<file path="src/rtl/fetch_if.sv">
// Fetch-stage bus: write-back PC load, instruction-memory read handshake,
// and the decode-side valid/ack handshake, plus status flags.
interface fetch_if;
  logic [31:0] pc_wd_i;
  logic        pc_load_i;
  logic [31:0] mem_addr_o;
  logic        mem_rd_o;
  logic        mem_ready_i;
  logic [31:0] mem_data_i;
  logic [31:0] ir_o;
  logic [31:0] pc_o;
  logic        ir_valid_o;
  logic        ir_ack_i;
  logic        busy_o;
  logic        fault_o;

  // The fetch unit itself.
  modport master (
    input  pc_wd_i, pc_load_i, mem_ready_i, mem_data_i, ir_ack_i,
    output mem_addr_o, mem_rd_o, ir_o, pc_o, ir_valid_o, busy_o, fault_o
  );

  // Write-back, memory and decode as seen from outside the fetch unit.
  modport slave (
    output pc_wd_i, pc_load_i, mem_ready_i, mem_data_i, ir_ack_i,
    input  mem_addr_o, mem_rd_o, ir_o, pc_o, ir_valid_o, busy_o, fault_o
  );
endinterface

</file>
<file path="src/rtl/fetch.sv">
// Instruction-fetch reader: one outstanding memory read, a one-entry pending-PC
// slot for loads that arrive mid-fetch, and a sticky fault state for bad PCs/time-outs.
module fetch #(
  parameter logic [31:0] RESET_PC = 32'h0000_0000,
  parameter int unsigned TIMEOUT  = 16
) (
  input  logic    clk,
  input  logic    reset,
  fetch_if.master bus
);

  localparam int unsigned TW = $clog2(TIMEOUT) + 1;
  localparam logic [TW-1:0] TMO_LAST = TW'(TIMEOUT - 1);

  typedef enum logic [1:0] {IDLE, REQ, HOLD, FAULT} state_e;

  state_e        state_q,    state_d;
  logic [31:0]   addr_q,     addr_d;
  logic          pend_q,     pend_d;
  logic [31:0]   pend_pc_q,  pend_pc_d;
  logic [TW-1:0] tmo_cnt_q,  tmo_cnt_d;
  logic [31:0]   ir_q,       ir_d;
  logic [31:0]   pc_q,       pc_d;
  logic          ir_valid_q, ir_valid_d;
  logic          fault_q,    fault_d;

  logic misaligned;
  assign misaligned = (addr_q[1:0] != 2'b00);

  // While reset is held the request is masked so memory never sees a read
  // for a fetch that is about to be restarted.
  assign bus.mem_addr_o = addr_q;
  assign bus.mem_rd_o   = (state_q == REQ) & ~misaligned & ~reset;
  assign bus.busy_o     = (state_q == REQ) & ~reset;
  assign bus.ir_o       = ir_q;
  assign bus.pc_o       = pc_q;
  assign bus.ir_valid_o = ir_valid_q;
  assign bus.fault_o    = fault_q;

  always_comb begin
    // NOTE: every signal gets its hold value first, so no path through the
    // case statement leaves one unassigned and infers a latch.
    state_d    = state_q;
    addr_d     = addr_q;
    pend_d     = pend_q;
    pend_pc_d  = pend_pc_q;
    tmo_cnt_d  = tmo_cnt_q;
    ir_d       = ir_q;
    pc_d       = pc_q;
    ir_valid_d = ir_valid_q;
    fault_d    = fault_q;

    unique case (state_q)
      IDLE: begin
        if (bus.pc_load_i) begin
          addr_d  = bus.pc_wd_i;
          state_d = REQ;
        end
      end

      REQ: begin
        // A load during a fetch is parked; the in-flight read still completes.
        if (bus.pc_load_i) begin
          pend_d    = 1'b1;
          pend_pc_d = bus.pc_wd_i;
        end
        if (misaligned) begin
          state_d = FAULT;
          fault_d = 1'b1;
        end else if (bus.mem_ready_i) begin
          ir_d       = bus.mem_data_i;
          pc_d       = addr_q;
          ir_valid_d = 1'b1;
          tmo_cnt_d  = '0;
          state_d    = HOLD;
        end else if (tmo_cnt_q == TMO_LAST) begin
          tmo_cnt_d = '0;
          fault_d   = 1'b1;
          state_d   = FAULT;
        end else begin
          tmo_cnt_d = tmo_cnt_q + TW'(1);
        end
      end

      HOLD: begin
        if (bus.ir_ack_i) begin
          ir_valid_d = 1'b0;
          if (bus.pc_load_i) begin
            addr_d  = bus.pc_wd_i;
            pend_d  = 1'b0;
            state_d = REQ;
          end else if (pend_q) begin
            addr_d  = pend_pc_q;
            pend_d  = 1'b0;
            state_d = REQ;
          end else begin
            state_d = IDLE;
          end
        end else if (bus.pc_load_i) begin
          pend_d    = 1'b1;
          pend_pc_d = bus.pc_wd_i;
        end
      end

      FAULT: begin
        pend_d = 1'b0;
        if (bus.pc_load_i) begin
          addr_d  = bus.pc_wd_i;
          fault_d = 1'b0;
          state_d = REQ;
        end
      end

      default: state_d = IDLE;
    endcase
  end

  always_ff @(posedge clk) begin
    // NOTE: state registers use non-blocking assignments so every flop samples
    // the pre-edge values; reset is synchronous and overrides the next-state logic.
    if (reset) begin
      state_q    <= REQ;
      addr_q     <= RESET_PC;
      pend_q     <= 1'b0;
      pend_pc_q  <= '0;
      tmo_cnt_q  <= '0;
      ir_q       <= '0;
      pc_q       <= '0;
      ir_valid_q <= 1'b0;
      fault_q    <= 1'b0;
    end else begin
      state_q    <= state_d;
      addr_q     <= addr_d;
      pend_q     <= pend_d;
      pend_pc_q  <= pend_pc_d;
      tmo_cnt_q  <= tmo_cnt_d;
      ir_q       <= ir_d;
      pc_q       <= pc_d;
      ir_valid_q <= ir_valid_d;
      fault_q    <= fault_d;
    end
  end

endmodule
</file>
<file path="src/flat_wrapper.sv">
// flat-port wrapper written by rule: the top's interface ports become plain ports
module fetch_flat 
#(
  parameter logic [31:0] RESET_PC = 32'h0000_0000,
  parameter int unsigned TIMEOUT  = 16
)
  (clk, reset, bus_pc_wd_i, bus_pc_load_i, bus_mem_ready_i, bus_mem_data_i, bus_ir_ack_i, bus_mem_addr_o, bus_mem_rd_o, bus_ir_o, bus_pc_o, bus_ir_valid_o, bus_busy_o, bus_fault_o);
  fetch_if bus_i ();
  input  logic clk;
  input  logic reset;
  input wire logic [$bits(bus_i.pc_wd_i)-1:0] bus_pc_wd_i;
  input wire logic [$bits(bus_i.pc_load_i)-1:0] bus_pc_load_i;
  input wire logic [$bits(bus_i.mem_ready_i)-1:0] bus_mem_ready_i;
  input wire logic [$bits(bus_i.mem_data_i)-1:0] bus_mem_data_i;
  input wire logic [$bits(bus_i.ir_ack_i)-1:0] bus_ir_ack_i;
  output wire logic [$bits(bus_i.mem_addr_o)-1:0] bus_mem_addr_o;
  output wire logic [$bits(bus_i.mem_rd_o)-1:0] bus_mem_rd_o;
  output wire logic [$bits(bus_i.ir_o)-1:0] bus_ir_o;
  output wire logic [$bits(bus_i.pc_o)-1:0] bus_pc_o;
  output wire logic [$bits(bus_i.ir_valid_o)-1:0] bus_ir_valid_o;
  output wire logic [$bits(bus_i.busy_o)-1:0] bus_busy_o;
  output wire logic [$bits(bus_i.fault_o)-1:0] bus_fault_o;
  assign bus_i.pc_wd_i = bus_pc_wd_i;
  assign bus_i.pc_load_i = bus_pc_load_i;
  assign bus_i.mem_ready_i = bus_mem_ready_i;
  assign bus_i.mem_data_i = bus_mem_data_i;
  assign bus_i.ir_ack_i = bus_ir_ack_i;
  assign bus_mem_addr_o = bus_i.mem_addr_o;
  assign bus_mem_rd_o = bus_i.mem_rd_o;
  assign bus_ir_o = bus_i.ir_o;
  assign bus_pc_o = bus_i.pc_o;
  assign bus_ir_valid_o = bus_i.ir_valid_o;
  assign bus_busy_o = bus_i.busy_o;
  assign bus_fault_o = bus_i.fault_o;
  fetch #(.RESET_PC(RESET_PC), .TIMEOUT(TIMEOUT)) u_core (.clk(clk), .reset(reset), .bus(bus_i));
endmodule
</file>
<file path="config.mk">
export PLATFORM = asap7
export DESIGN_NAME = fetch_flat
export DESIGN_NICKNAME = d
export VERILOG_FILES = /design/src/rtl/fetch_if.sv /design/src/rtl/fetch.sv /design/src/flat_wrapper.sv
export SDC_FILE = /design/constraint.sdc
export NUM_CORES = 1
export LEC_CHECK = 0
export BUFFER_PORTS_ARGS = -buffer_cell BUFx3_ASAP7_75t_R
export CAP_MARGIN = 10
export CORE_ASPECT_RATIO = 0.5
export CORE_MARGIN = 2.5
export CORE_UTILIZATION = 35
export CORNER = BC
export CTS_CLUSTER_DIAMETER = 10
export DETAILED_ROUTE_END_ITERATION = 12
export MAX_ROUTING_LAYER = M5
export PLACE_DENSITY = 0.54
export SLEW_MARGIN = 25
export SYNTH_ARGS = -nofsm -noshare
export SYNTH_HDL_FRONTEND = slang
export SYNTH_SLANG_ARGS = --single-unit
</file>
<file path="constraint.sdc">
# times in ps, capacitances in fF
create_clock -name clk -period 260 [get_ports clk]
set_input_delay 13 -clock clk [delete_from_list [all_inputs] [get_ports clk]]
set_output_delay 13 -clock clk [all_outputs]
set_load 2 [all_outputs]
</file>
==> impl_metrics.yaml, run 1 <==
detailed_routing:
  drtAntennaViolNets: 0
  wl_per_cell_um: 2.19
  drt_iter0_drc: 157
  drtPass1Iterations: 3
  dr_total_vias: 6980
  drc: 0
  wl_mm: 2.35
  avgViaCountPerCell: 6.49
timing:
  setup_viol: 0
  fin_crit_ps: 230
  final_hold_viol_count: 0
  skew_ps: 4.88
  max_slew.worst_pin.slew_ps: 147
  min_period_over_period_pct: 88.6
  slew_headroom_pct: 53.9
  slew_viol_final: 0
  max_freq_mhz: 4340
  worst_hold_slack_ps: 1.58
  setup-tns-final_ps: 0
  rsz0062_at_grt: "no"
grt:
  grt_first_pass_wirelength_mm: 3.58
  grt_use_total_pct: 8.20
  grt_pass1_vias: 6723
  grt_max_degree: 65
  grt-ovfl-total: 0
cts:
  cts_tree: "done"
  cts_buffer_depth: 2
  numClockSinks: 138
  insertion_delay_ps: 60
  h-tree-depth: 4
  path_clk_slew_ps: 10
  cts_resized: 0
  cts_buffers: 17
  postCtsSetupBuffers: 0
  holdBufCountCts: 168
  root_buffer: "BUFx8"
power:
  p_int_uw: 2460
  p_seq_share_pct: 33.6
  clkPwrFrac_pct: 32.2
  p_per_area_nw_per_um2: 28400
  combPwrFrac_pct: 34.2
  power.switching_uw: 1010
  swShare_pct: 29.1
  p_leak_uw: 0.0777
  peakVddDrop_uv: 8480
final_layout:
  drive_gt1_share_pct: 56.7
  antenna_cells: 0
  layoutNonFillerInstCount: 1076
  final_common_cell: "BUFx3"
  area_delta_synth_final_pct: 36.4
  num-nets-final: 1051
  layout_common_cells: "BUFx3, BUFx2, DFFHQNx1"
setup_path:
  cp-start-kind: "flop"
  worst-endpoint-arrival_ps: 274
  crit_fanout: 64
  slowest_stage: "DFFHQNx1"
  critPathRequiredTime_ps: 304
  critPathKind: "reg -> reg"
  path_cells: "OR3x2 -> BUFx6f -> OA211x2 -> AOI211x1"
  end_kind: "flop"
  max_stage_delay_ps: 61
run_status:
  status: "completed"
place:
  dp.cells: 877
  hpwl_mm: 1.62
  portBuffers: 168
  gp_congestion: 0.571
synth:
  synth.top_cell.area_share_pct: 44.8
  syn-cell-area_um2: 89.8
  ys_seq_area_share_pct: 44.8
  ys_seq_elements: 138
  synthCells: 671
  syn-num-nets: 740
  synth_warnings: 1
  ys.flop_type: "DFFHQNx1"
  synth.area.top_cells: "DFFHQNx1, OA211x2, AOI211x1"
  synthAdderAreaFrac_pct: 0
  synth_top_cell_by_area: "DFFHQNx1"
  synth_comb_area_leader: "compound AO/OA/AOI/OAI gates"
  synthSimpleGateAreaFrac_pct: 12.3
  netlist-cell-type-count: 34
  synth_compound_gate_area_share_pct: 30.9
  synthArstFlopShare_pct: 0
  synth-xor-area-share_pct: 0.179
  syn_avg_cell_area_um2: 0.134
floorplan:
  core_um2: 250
  ios: 169
  num_rows: 41
  start_util_pct: 35.9
  die_h_um: 16.3
  die_area_um2: 451
  fp.dieW_um: 27.7
flow_run:
  maxCapViolCount: 0
worst_hold_path:
  worstHoldPathType: "in -> reg"
-- final timing paths --
kind	from	endpoint	slack [ps]	cells past startpoint
worst max register to register	u_core.state_q[1]	u_core.bus.mem_addr_o[7]	30	4
worst min-delay path	bus_pc_wd_i[1]	u_core.bus.mem_addr_o[1]	2	5
worst min register to register	u_core.bus.mem_addr_o[27]	u_core.bus.mem_addr_o[27]	40	1
worst max-delay path	u_core.state_q[1]	u_core.bus.mem_addr_o[7]	30	4
-- synth_stat cells, types with 2 or more instances --
library cell / count
AND2x2: 38
AND3x1: 5
AND4x1: 2
AO21x1: 65
AO22x2: 2
AOI211x1: 33
AOI21x1: 2
BUFx2: 26
BUFx3: 13
BUFx4f: 11
BUFx6f: 6
DFFHQNx1: 138
INVx1: 106
NAND2x1: 34
NOR2x1: 33
OA211x2: 96
OA21x2: 37
OAI21x1: 3
OR3x1: 5
OR4x1: 2
-- through the flow --
step	power [uW]	utilization [%]	setup slack [ps]	area, um2
6_report	3470	49.0	29.6	122
5_1_grt	3580	49.0	21.7	122
4_1_cts	3500	49.0	31.2	122
3_5_place_dp	2300	41.2	40.5	103
3_3_place_gp	2300	41.2	41.6	103
2_1_floorplan	2030	-	79.4	89.8
-- area by class of cell --
| type | count | area, um2 |
|---|---|---|
| Clock buffer | 27 | 6.90 |
| Clock inverter | 4 | 0.292 |
| Fill cell | 1313 | 127 |
| Inverter | 108 | 4.83 |
| Multi-Input combinational cell | 366 | 39.0 |
| Sequential cell | 138 | 40.2 |
| Tap cell | 82 | 2.39 |
| Timing Repair Buffer | 351 | 28.8 |
-- layer usage --
| layer | global-route usage (%) | part of all wire [%] | wire, um | vias up |
|---|---|---|---|---|
| M1 | - | - | - | 2875 |
| M2 | 12.1 | 36 | 857 | 3638 |
| M3 | 13.5 | 51 | 1190 | 308 |
| M4 | 2.32 | 5.6 | 132 | 159 |
| M5 | 2.65 | 7.3 | 171 | 0 |
| M6 | - | 0 | 0 | 0 |
| M7 | - | 0 | 0 | - |
-- sequential cells by signal, summed over array words and instances (netlist names) --
register               cells
u_core.state_q             2
u_core.pend_pc_q          32
u_core.bus.fault_o         1
u_core.bus.mem_addr_o     32
u_core.bus.pc_o           32
u_core.bus.ir_valid_o      1
u_core.tmo_cnt_q           5
u_core.pend_q              1
u_core.bus.ir_o           32
-- worst max-delay path: cells and delay by family, from the launching register on --
family	cells	cell delay (ps)
compound gates	2	58
buf+inv	1	22
flops	1	61
simple gates	1	36
-- logic make-up after synthesis --
family,after synthesis
AOI/OAI and AO/OA,241
buffers and inverters,167
DFF,138
and+or+nand+nor,124
xor gates and xnor gates,1
-- power by group through the flow --
stage / sequential, uW / combinational, uW / clock, uW
final: 1170 / 1190 / 1120
after global routing: 1180 / 1250 / 1160
after floorplan: 1170 / 852 / 0
after CTS: 1170 / 1200 / 1130
after global placement: 1190 / 1110 / 0
after detailed placement: 1190 / 1110 / 0
(Power assumes the default switching activity.)
==> inputs of run 2 (changes only) <==
- BUFFER_PORTS_ARGS: -buffer_cell BUFx3_ASAP7_75t_R -> -buffer_cell BUFx2_ASAP7_75t_R
- CORE_ASPECT_RATIO: 0.5 -> 1.2
==> run 2 against run 1 <==
Against the previous run:
- sequential power barely moved
- non-clock buffer count fell by 1
- die area fell by 2.0%
- count of clock-buffer cells in the layout fell by 1
- highest routed layer unchanged
==> impl_metrics.yaml, run 2 (synthesis results as in run 1) <==
final_layout:
  area_delta_synth_final_pct: 33.6
  layoutNonFillerInstCount: 1122
  drive_gt1_share_pct: 56.8
  seqCellArea_um2: 40.2
  num-nets-final: 1050
  layout_common_cells: "BUFx2, DFFHQNx1, INVx1"
  final_common_cell: "BUFx2"
  antenna_cells: 0
  nFillCells: 1304
  multiInputGateArea_um2: 39.0
timing:
  max_freq_mhz: 4410
  fin_crit_ps: 227
  min_period_over_period_pct: 87.3
  skew_ps: 3.76
  fin_ws_ps: 33.1
  final_hold_viol_count: 0
  rsz0062_at_grt: "no"
  slew_headroom_pct: 66.2
  slew_viol_final: 0
  setup_viol: 0
  max_slew.worst_pin.slew_ps: 108
  setup-tns-final_ps: 0
place:
  place_ws_ps: 41.6
  dp.cells: 922
  hpwl_mm: 1.67
  portBuffers: 168
  gp_congestion: 0.562
flow_run:
  maxCapViolCount: 0
worst_hold_path:
  hold_path_depth: 4
  worstHoldPathType: "in -> reg"
floorplan:
  start_util_pct: 35.6
  num_rows: 64
  die_area_um2: 442
  core_um2: 252
  fp.dieW_um: 19.6
  ios: 169
  die_h_um: 22.5
cts:
  cts_tree: "done"
  holdBufCountCts: 168
  postCtsSetupBuffers: 0
  root_buffer: "BUFx4"
  insertion_delay_ps: 62
  numClockSinks: 138
  cts_buffer_depth: 2
  cts_buffers: 17
  h-tree-depth: 4
  path_clk_slew_ps: 11
  cts_resized: 0
power:
  p_leak_uw: 0.0723
  peakVddDrop_uv: 7870
  p_seq_share_pct: 35.9
  fin_total_pwr_uw: 3250
  power.switching_uw: 976
  clkPwrFrac_pct: 29.6
  p_int_uw: 2270
  p_per_area_nw_per_um2: 27000
  combPwrFrac_pct: 34.5
  swShare_pct: 30.1
setup_path:
  cp-start-kind: "flop"
  crit_fanout: 32
  worst-endpoint-arrival_ps: 275
  crit_buf_inv: 0
  critPathRequiredTime_ps: 308
  crit_path_frequent_cell: "AO22x2"
  path_cells: "NOR2x2 -> AO22x2 -> AO22x2 -> OA211x2 -> AOI211x1"
  end_kind: "flop"
  critical_path.top_delay_family: "compound AO/OA/AOI/OAI gates"
  slowest_stage: "DFFHQNx1"
  max_stage_delay_ps: 62
  cp_num_cells: 5
  critPathKind: "reg -> reg"
  reg2regPathDepth: 5
detailed_routing:
  avgViaCountPerCell: 6.33
  dr_total_vias: 7104
  drt-m2-wl_um: 987
  drt_iter0_drc: 145
  drtPass1Iterations: 4
  drc: 0
  route.m4.wl_um: 241
  drtAntennaViolNets: 0
  wl_mm: 2.39
  wl_m3_mm: 1.09
  wl_per_cell_um: 2.13
  top_layer: "M5"
run_status:
  status: "completed"
grt:
  grt-ovfl-total: 0
  grt_use_total_pct: 8.47
  grt_max_degree: 69
  grt_first_pass_wirelength_mm: 3.71
  grt_pass1_vias: 6769
[run 2: cell count changes in the layout (fill, tap and decap cells not counted), sizes merged]
cell  before  now
INV      112  114
BUF      378  376
[run 2: final timing paths]
kind,slack (ps),from,end
setup / recovery,33,u_core.state_q[1],u_core.bus.mem_addr_o[20]
hold / removal,4,reset,u_core.bus.mem_addr_o[11]
setup reg to reg,33,u_core.state_q[1],u_core.bus.mem_addr_o[20]
hold reg to reg,41,u_core.bus.mem_addr_o[10],u_core.bus.mem_addr_o[10]
[run 2: layout make-up]
type                            instances  share of cell area, %
Inverter                              108                   4.02
Multi-Input combinational cell        366                   32.5
Timing Repair Buffer                  350                   21.7
Clock inverter                          6                  0.389
Clock buffer                           26                   4.70
Sequential cell                       138                   33.5
Tap cell                              128                   3.11
[run 2: worst register-to-register path, stage by stage, from the launching register on]
cell and delay (ps):
DFFHQNx1 62, NOR2x2 19, AO22x2 24, AO22x2 43, OA211x2 53, AOI211x1 11
[run 2: routing by layer]
metal  global-route usage (%)  vias up
M7                          -        -
M1                          -     2874
M3                       12.4      357
M6                          -        0
M4                       3.08       79
M2                       14.7     3794
M5                       1.63        0
[run 2: power by group through the flow]
| stage | sequential [uW] | combinational (uW) | clock, uW |
|---|---|---|---|
| detailed placement | 1190 | 1030 | 0 |
| floorplan | 1170 | 852 | 0 |
| global placement | 1190 | 1020 | 0 |
| CTS | 1170 | 1130 | 975 |
| global route | 1170 | 1180 | 1000 |
| finish | 1170 | 1120 | 962 |
[run 2: metrics by stage]
stage | util, % | cell area, um2 | hold slack [ps]
finish | 47.6 | 120 | 4.47
global placement | 40.3 | 102 | 35.5
global route | 47.6 | 120 | 1.40
floorplan | - | 89.8 | 17.0
CTS | 47.6 | 120 | 1.14
detailed placement | 40.3 | 102 | 35.6
==> inputs of run 3 (changes only) <==
==> constraint.sdc (replaced) <==
# times in ps, capacitances in fF
create_clock -name clk -period 260 [get_ports clk]
set_input_delay 52 -clock clk [delete_from_list [all_inputs] [get_ports clk]]
set_output_delay 52 -clock clk [all_outputs]
set_load 2 [all_outputs]
==> run 3 against run 2 <==
Against the previous run:
- critical path type is now reg -> out
- worst hold slack better by 3.9 ps
- critical path depth is 2 lower
- final cell count decreased by 15%
- worst setup slack got worse by 16 ps
- highest routed layer unchanged
- largest power group unchanged
- wire length decreased by 3.7%
- via count down 9.7%
==> impl_metrics.yaml, run 3 (synthesis results as in run 1) <==
cts:
  h-tree-depth: 4
  numClockSinks: 138
  insertion_delay_ps: 63
  cts_buffer_depth: 2
  cts_tree: "done"
  cts_resized: 0
  root_buffer: "BUFx4"
  cts_buffers: 17
  postCtsSetupBuffers: 0
  path_clk_slew_ps: 14
  holdBufCountCts: 0
setup_path:
  critPathRequiredTime_ps: 208
  end_kind: "primary output"
  path_cells: "AND3x1 -> AND3x1 -> BUFx2"
  critPathKind: "reg -> out"
  slowest_stage: "DFFHQNx1"
  max_stage_delay_ps: 63
  reg2regPathDepth: 5
  worst-endpoint-arrival_ps: 191
  crit_fanout: 9
  cp-start-kind: "flop"
  crit_path_frequent_cell: "AND3x1"
detailed_routing:
  wl_per_cell_um: 2.41
  drtAntennaViolNets: 0
  dr_total_vias: 6415
  drt-m2-wl_um: 979
  drt_iter0_drc: 142
  wl_m3_um: 970
  route.m4.wl_um: 243
  drc: 0
  drtPass1Iterations: 4
  wl_mm: 2.30
  avgViaCountPerCell: 6.72
grt:
  grt_max_degree: 98
  grt_use_total_pct: 8.08
  grt-ovfl-total: 0
  grt_first_pass_wirelength_mm: 3.47
  grt_pass1_vias: 5936
power:
  clkPwrFrac_pct: 33.2
  p_int_uw: 2310
  p_per_area_nw_per_um2: 30100
  power.switching_uw: 972
  combPwrFrac_pct: 31.2
  p_seq_share_pct: 35.5
  p_leak_uw: 0.0657
  fin_total_pwr_uw: 3280
  peakVddDrop_uv: 7450
  swShare_pct: 29.6
place:
  place_area_um2: 102
  dp.cells: 922
  gp_congestion: 0.558
  portBuffers: 168
  hpwl_mm: 1.64
timing:
  setup-tns-final_ps: 0
  fin_crit_ps: 243
  max_freq_mhz: 4110
  slew_headroom_pct: 58.3
  setup_viol: 0
  final_hold_viol_count: 0
  slew_viol_final: 0
  skew_ps: 4.05
  max_slew.worst_pin.slew_ps: 133
  min_period_over_period_pct: 93.5
  rsz0062_at_grt: "no"
flow_run:
  maxCapViolCount: 0
worst_hold_path:
  hold_path_depth: 2
  worstHoldPathType: "in -> reg"
final_layout:
  num-nets-final: 882
  drive_gt1_share_pct: 48.1
  antenna_cells: 0
  layoutNonFillerInstCount: 954
  fin_area_um2: 109
  layout_common_cells: "BUFx2, DFFHQNx1, INVx1"
  final_common_cell: "BUFx2"
  area_delta_synth_final_pct: 21.2
  final_core_util_pct: 43.2
floorplan:
  die_area_um2: 442
  fp.dieW_um: 19.6
  core_um2: 252
  num_rows: 64
  start_util_pct: 35.6
  die_h_um: 22.5
  ios: 169
run_status:
  status: "completed"
==> run 3: cell types whose count changed in the layout (fill, tap and decap cells not counted) <==
cell | previous run | this run
BUFx2 | 338 | 168
BUFx12 | 3 | 1
INVx3 | 5 | 3
BUFx24 | 3 | 6
INVx6 | 1 | 2
CKINVDCx5p33 | 0 | 1
BUFx4f | 1 | 2
==> run 3: final cells by class <==
cell class | count | area [um2]
inverter | 108 | 4.83
timing repair buffer | 182 | 13.8
fill | 1263 | 143
multi-input combinational | 366 | 39.0
clock buffer | 26 | 6.46
sequential | 138 | 40.2
clock inverter | 6 | 0.758
tap | 128 | 3.73
==> run 3: power groups by stage <==
stage / registers (uW) / logic, uW / clock network, uW
floorplan: 1170 / 852 / 0
global placement: 1190 / 1020 / 0
detailed placement: 1190 / 1030 / 0
CTS: 1170 / 1040 / 1100
global route: 1170 / 1080 / 1130
finish: 1160 / 1020 / 1090
==> run 3: path summary, 6_finish.rpt <==
kind                                    end                       from  slack, ps
setup / recovery               bus_mem_rd_o          u_core.state_q[1]         17
hold / removal          u_core.bus.ir_o[12]         bus_mem_data_i[12]          8
setup reg to reg  u_core.bus.mem_addr_o[19]          u_core.state_q[1]         34
hold reg to reg   u_core.bus.mem_addr_o[27]  u_core.bus.mem_addr_o[27]         41
==> run 3: metal layers <==
metal	GRT usage, %	part of all wire (%)	vias to the layer above
M4	3.26	11	84
M5	2.23	4.7	0
M3	10.8	42	319
M2	14.3	43	3474
M1	-	-	2538
M7	-	0	-
M6	-	0	0
==> run 3: per-stage QoR <==
step / hold WS (ps) / worst slack, ps
finish: 8.37 / 16.8
global placement: 40.5 / 45.5
detailed placement: 40.1 / 41.6
global route: 3.59 / 8.97
floorplan: 39.0 / 77.6
CTS: 6.46 / 16.0
==> run 3: worst max-delay path: cells and delay by family, from the launching register on <==
| kind | cells | cell delay, ps |
|---|---|---|
| buffers and inverters | 1 | 17 |
| flip-flops | 1 | 63 |
| AND/OR/NAND/NOR | 2 | 47 |
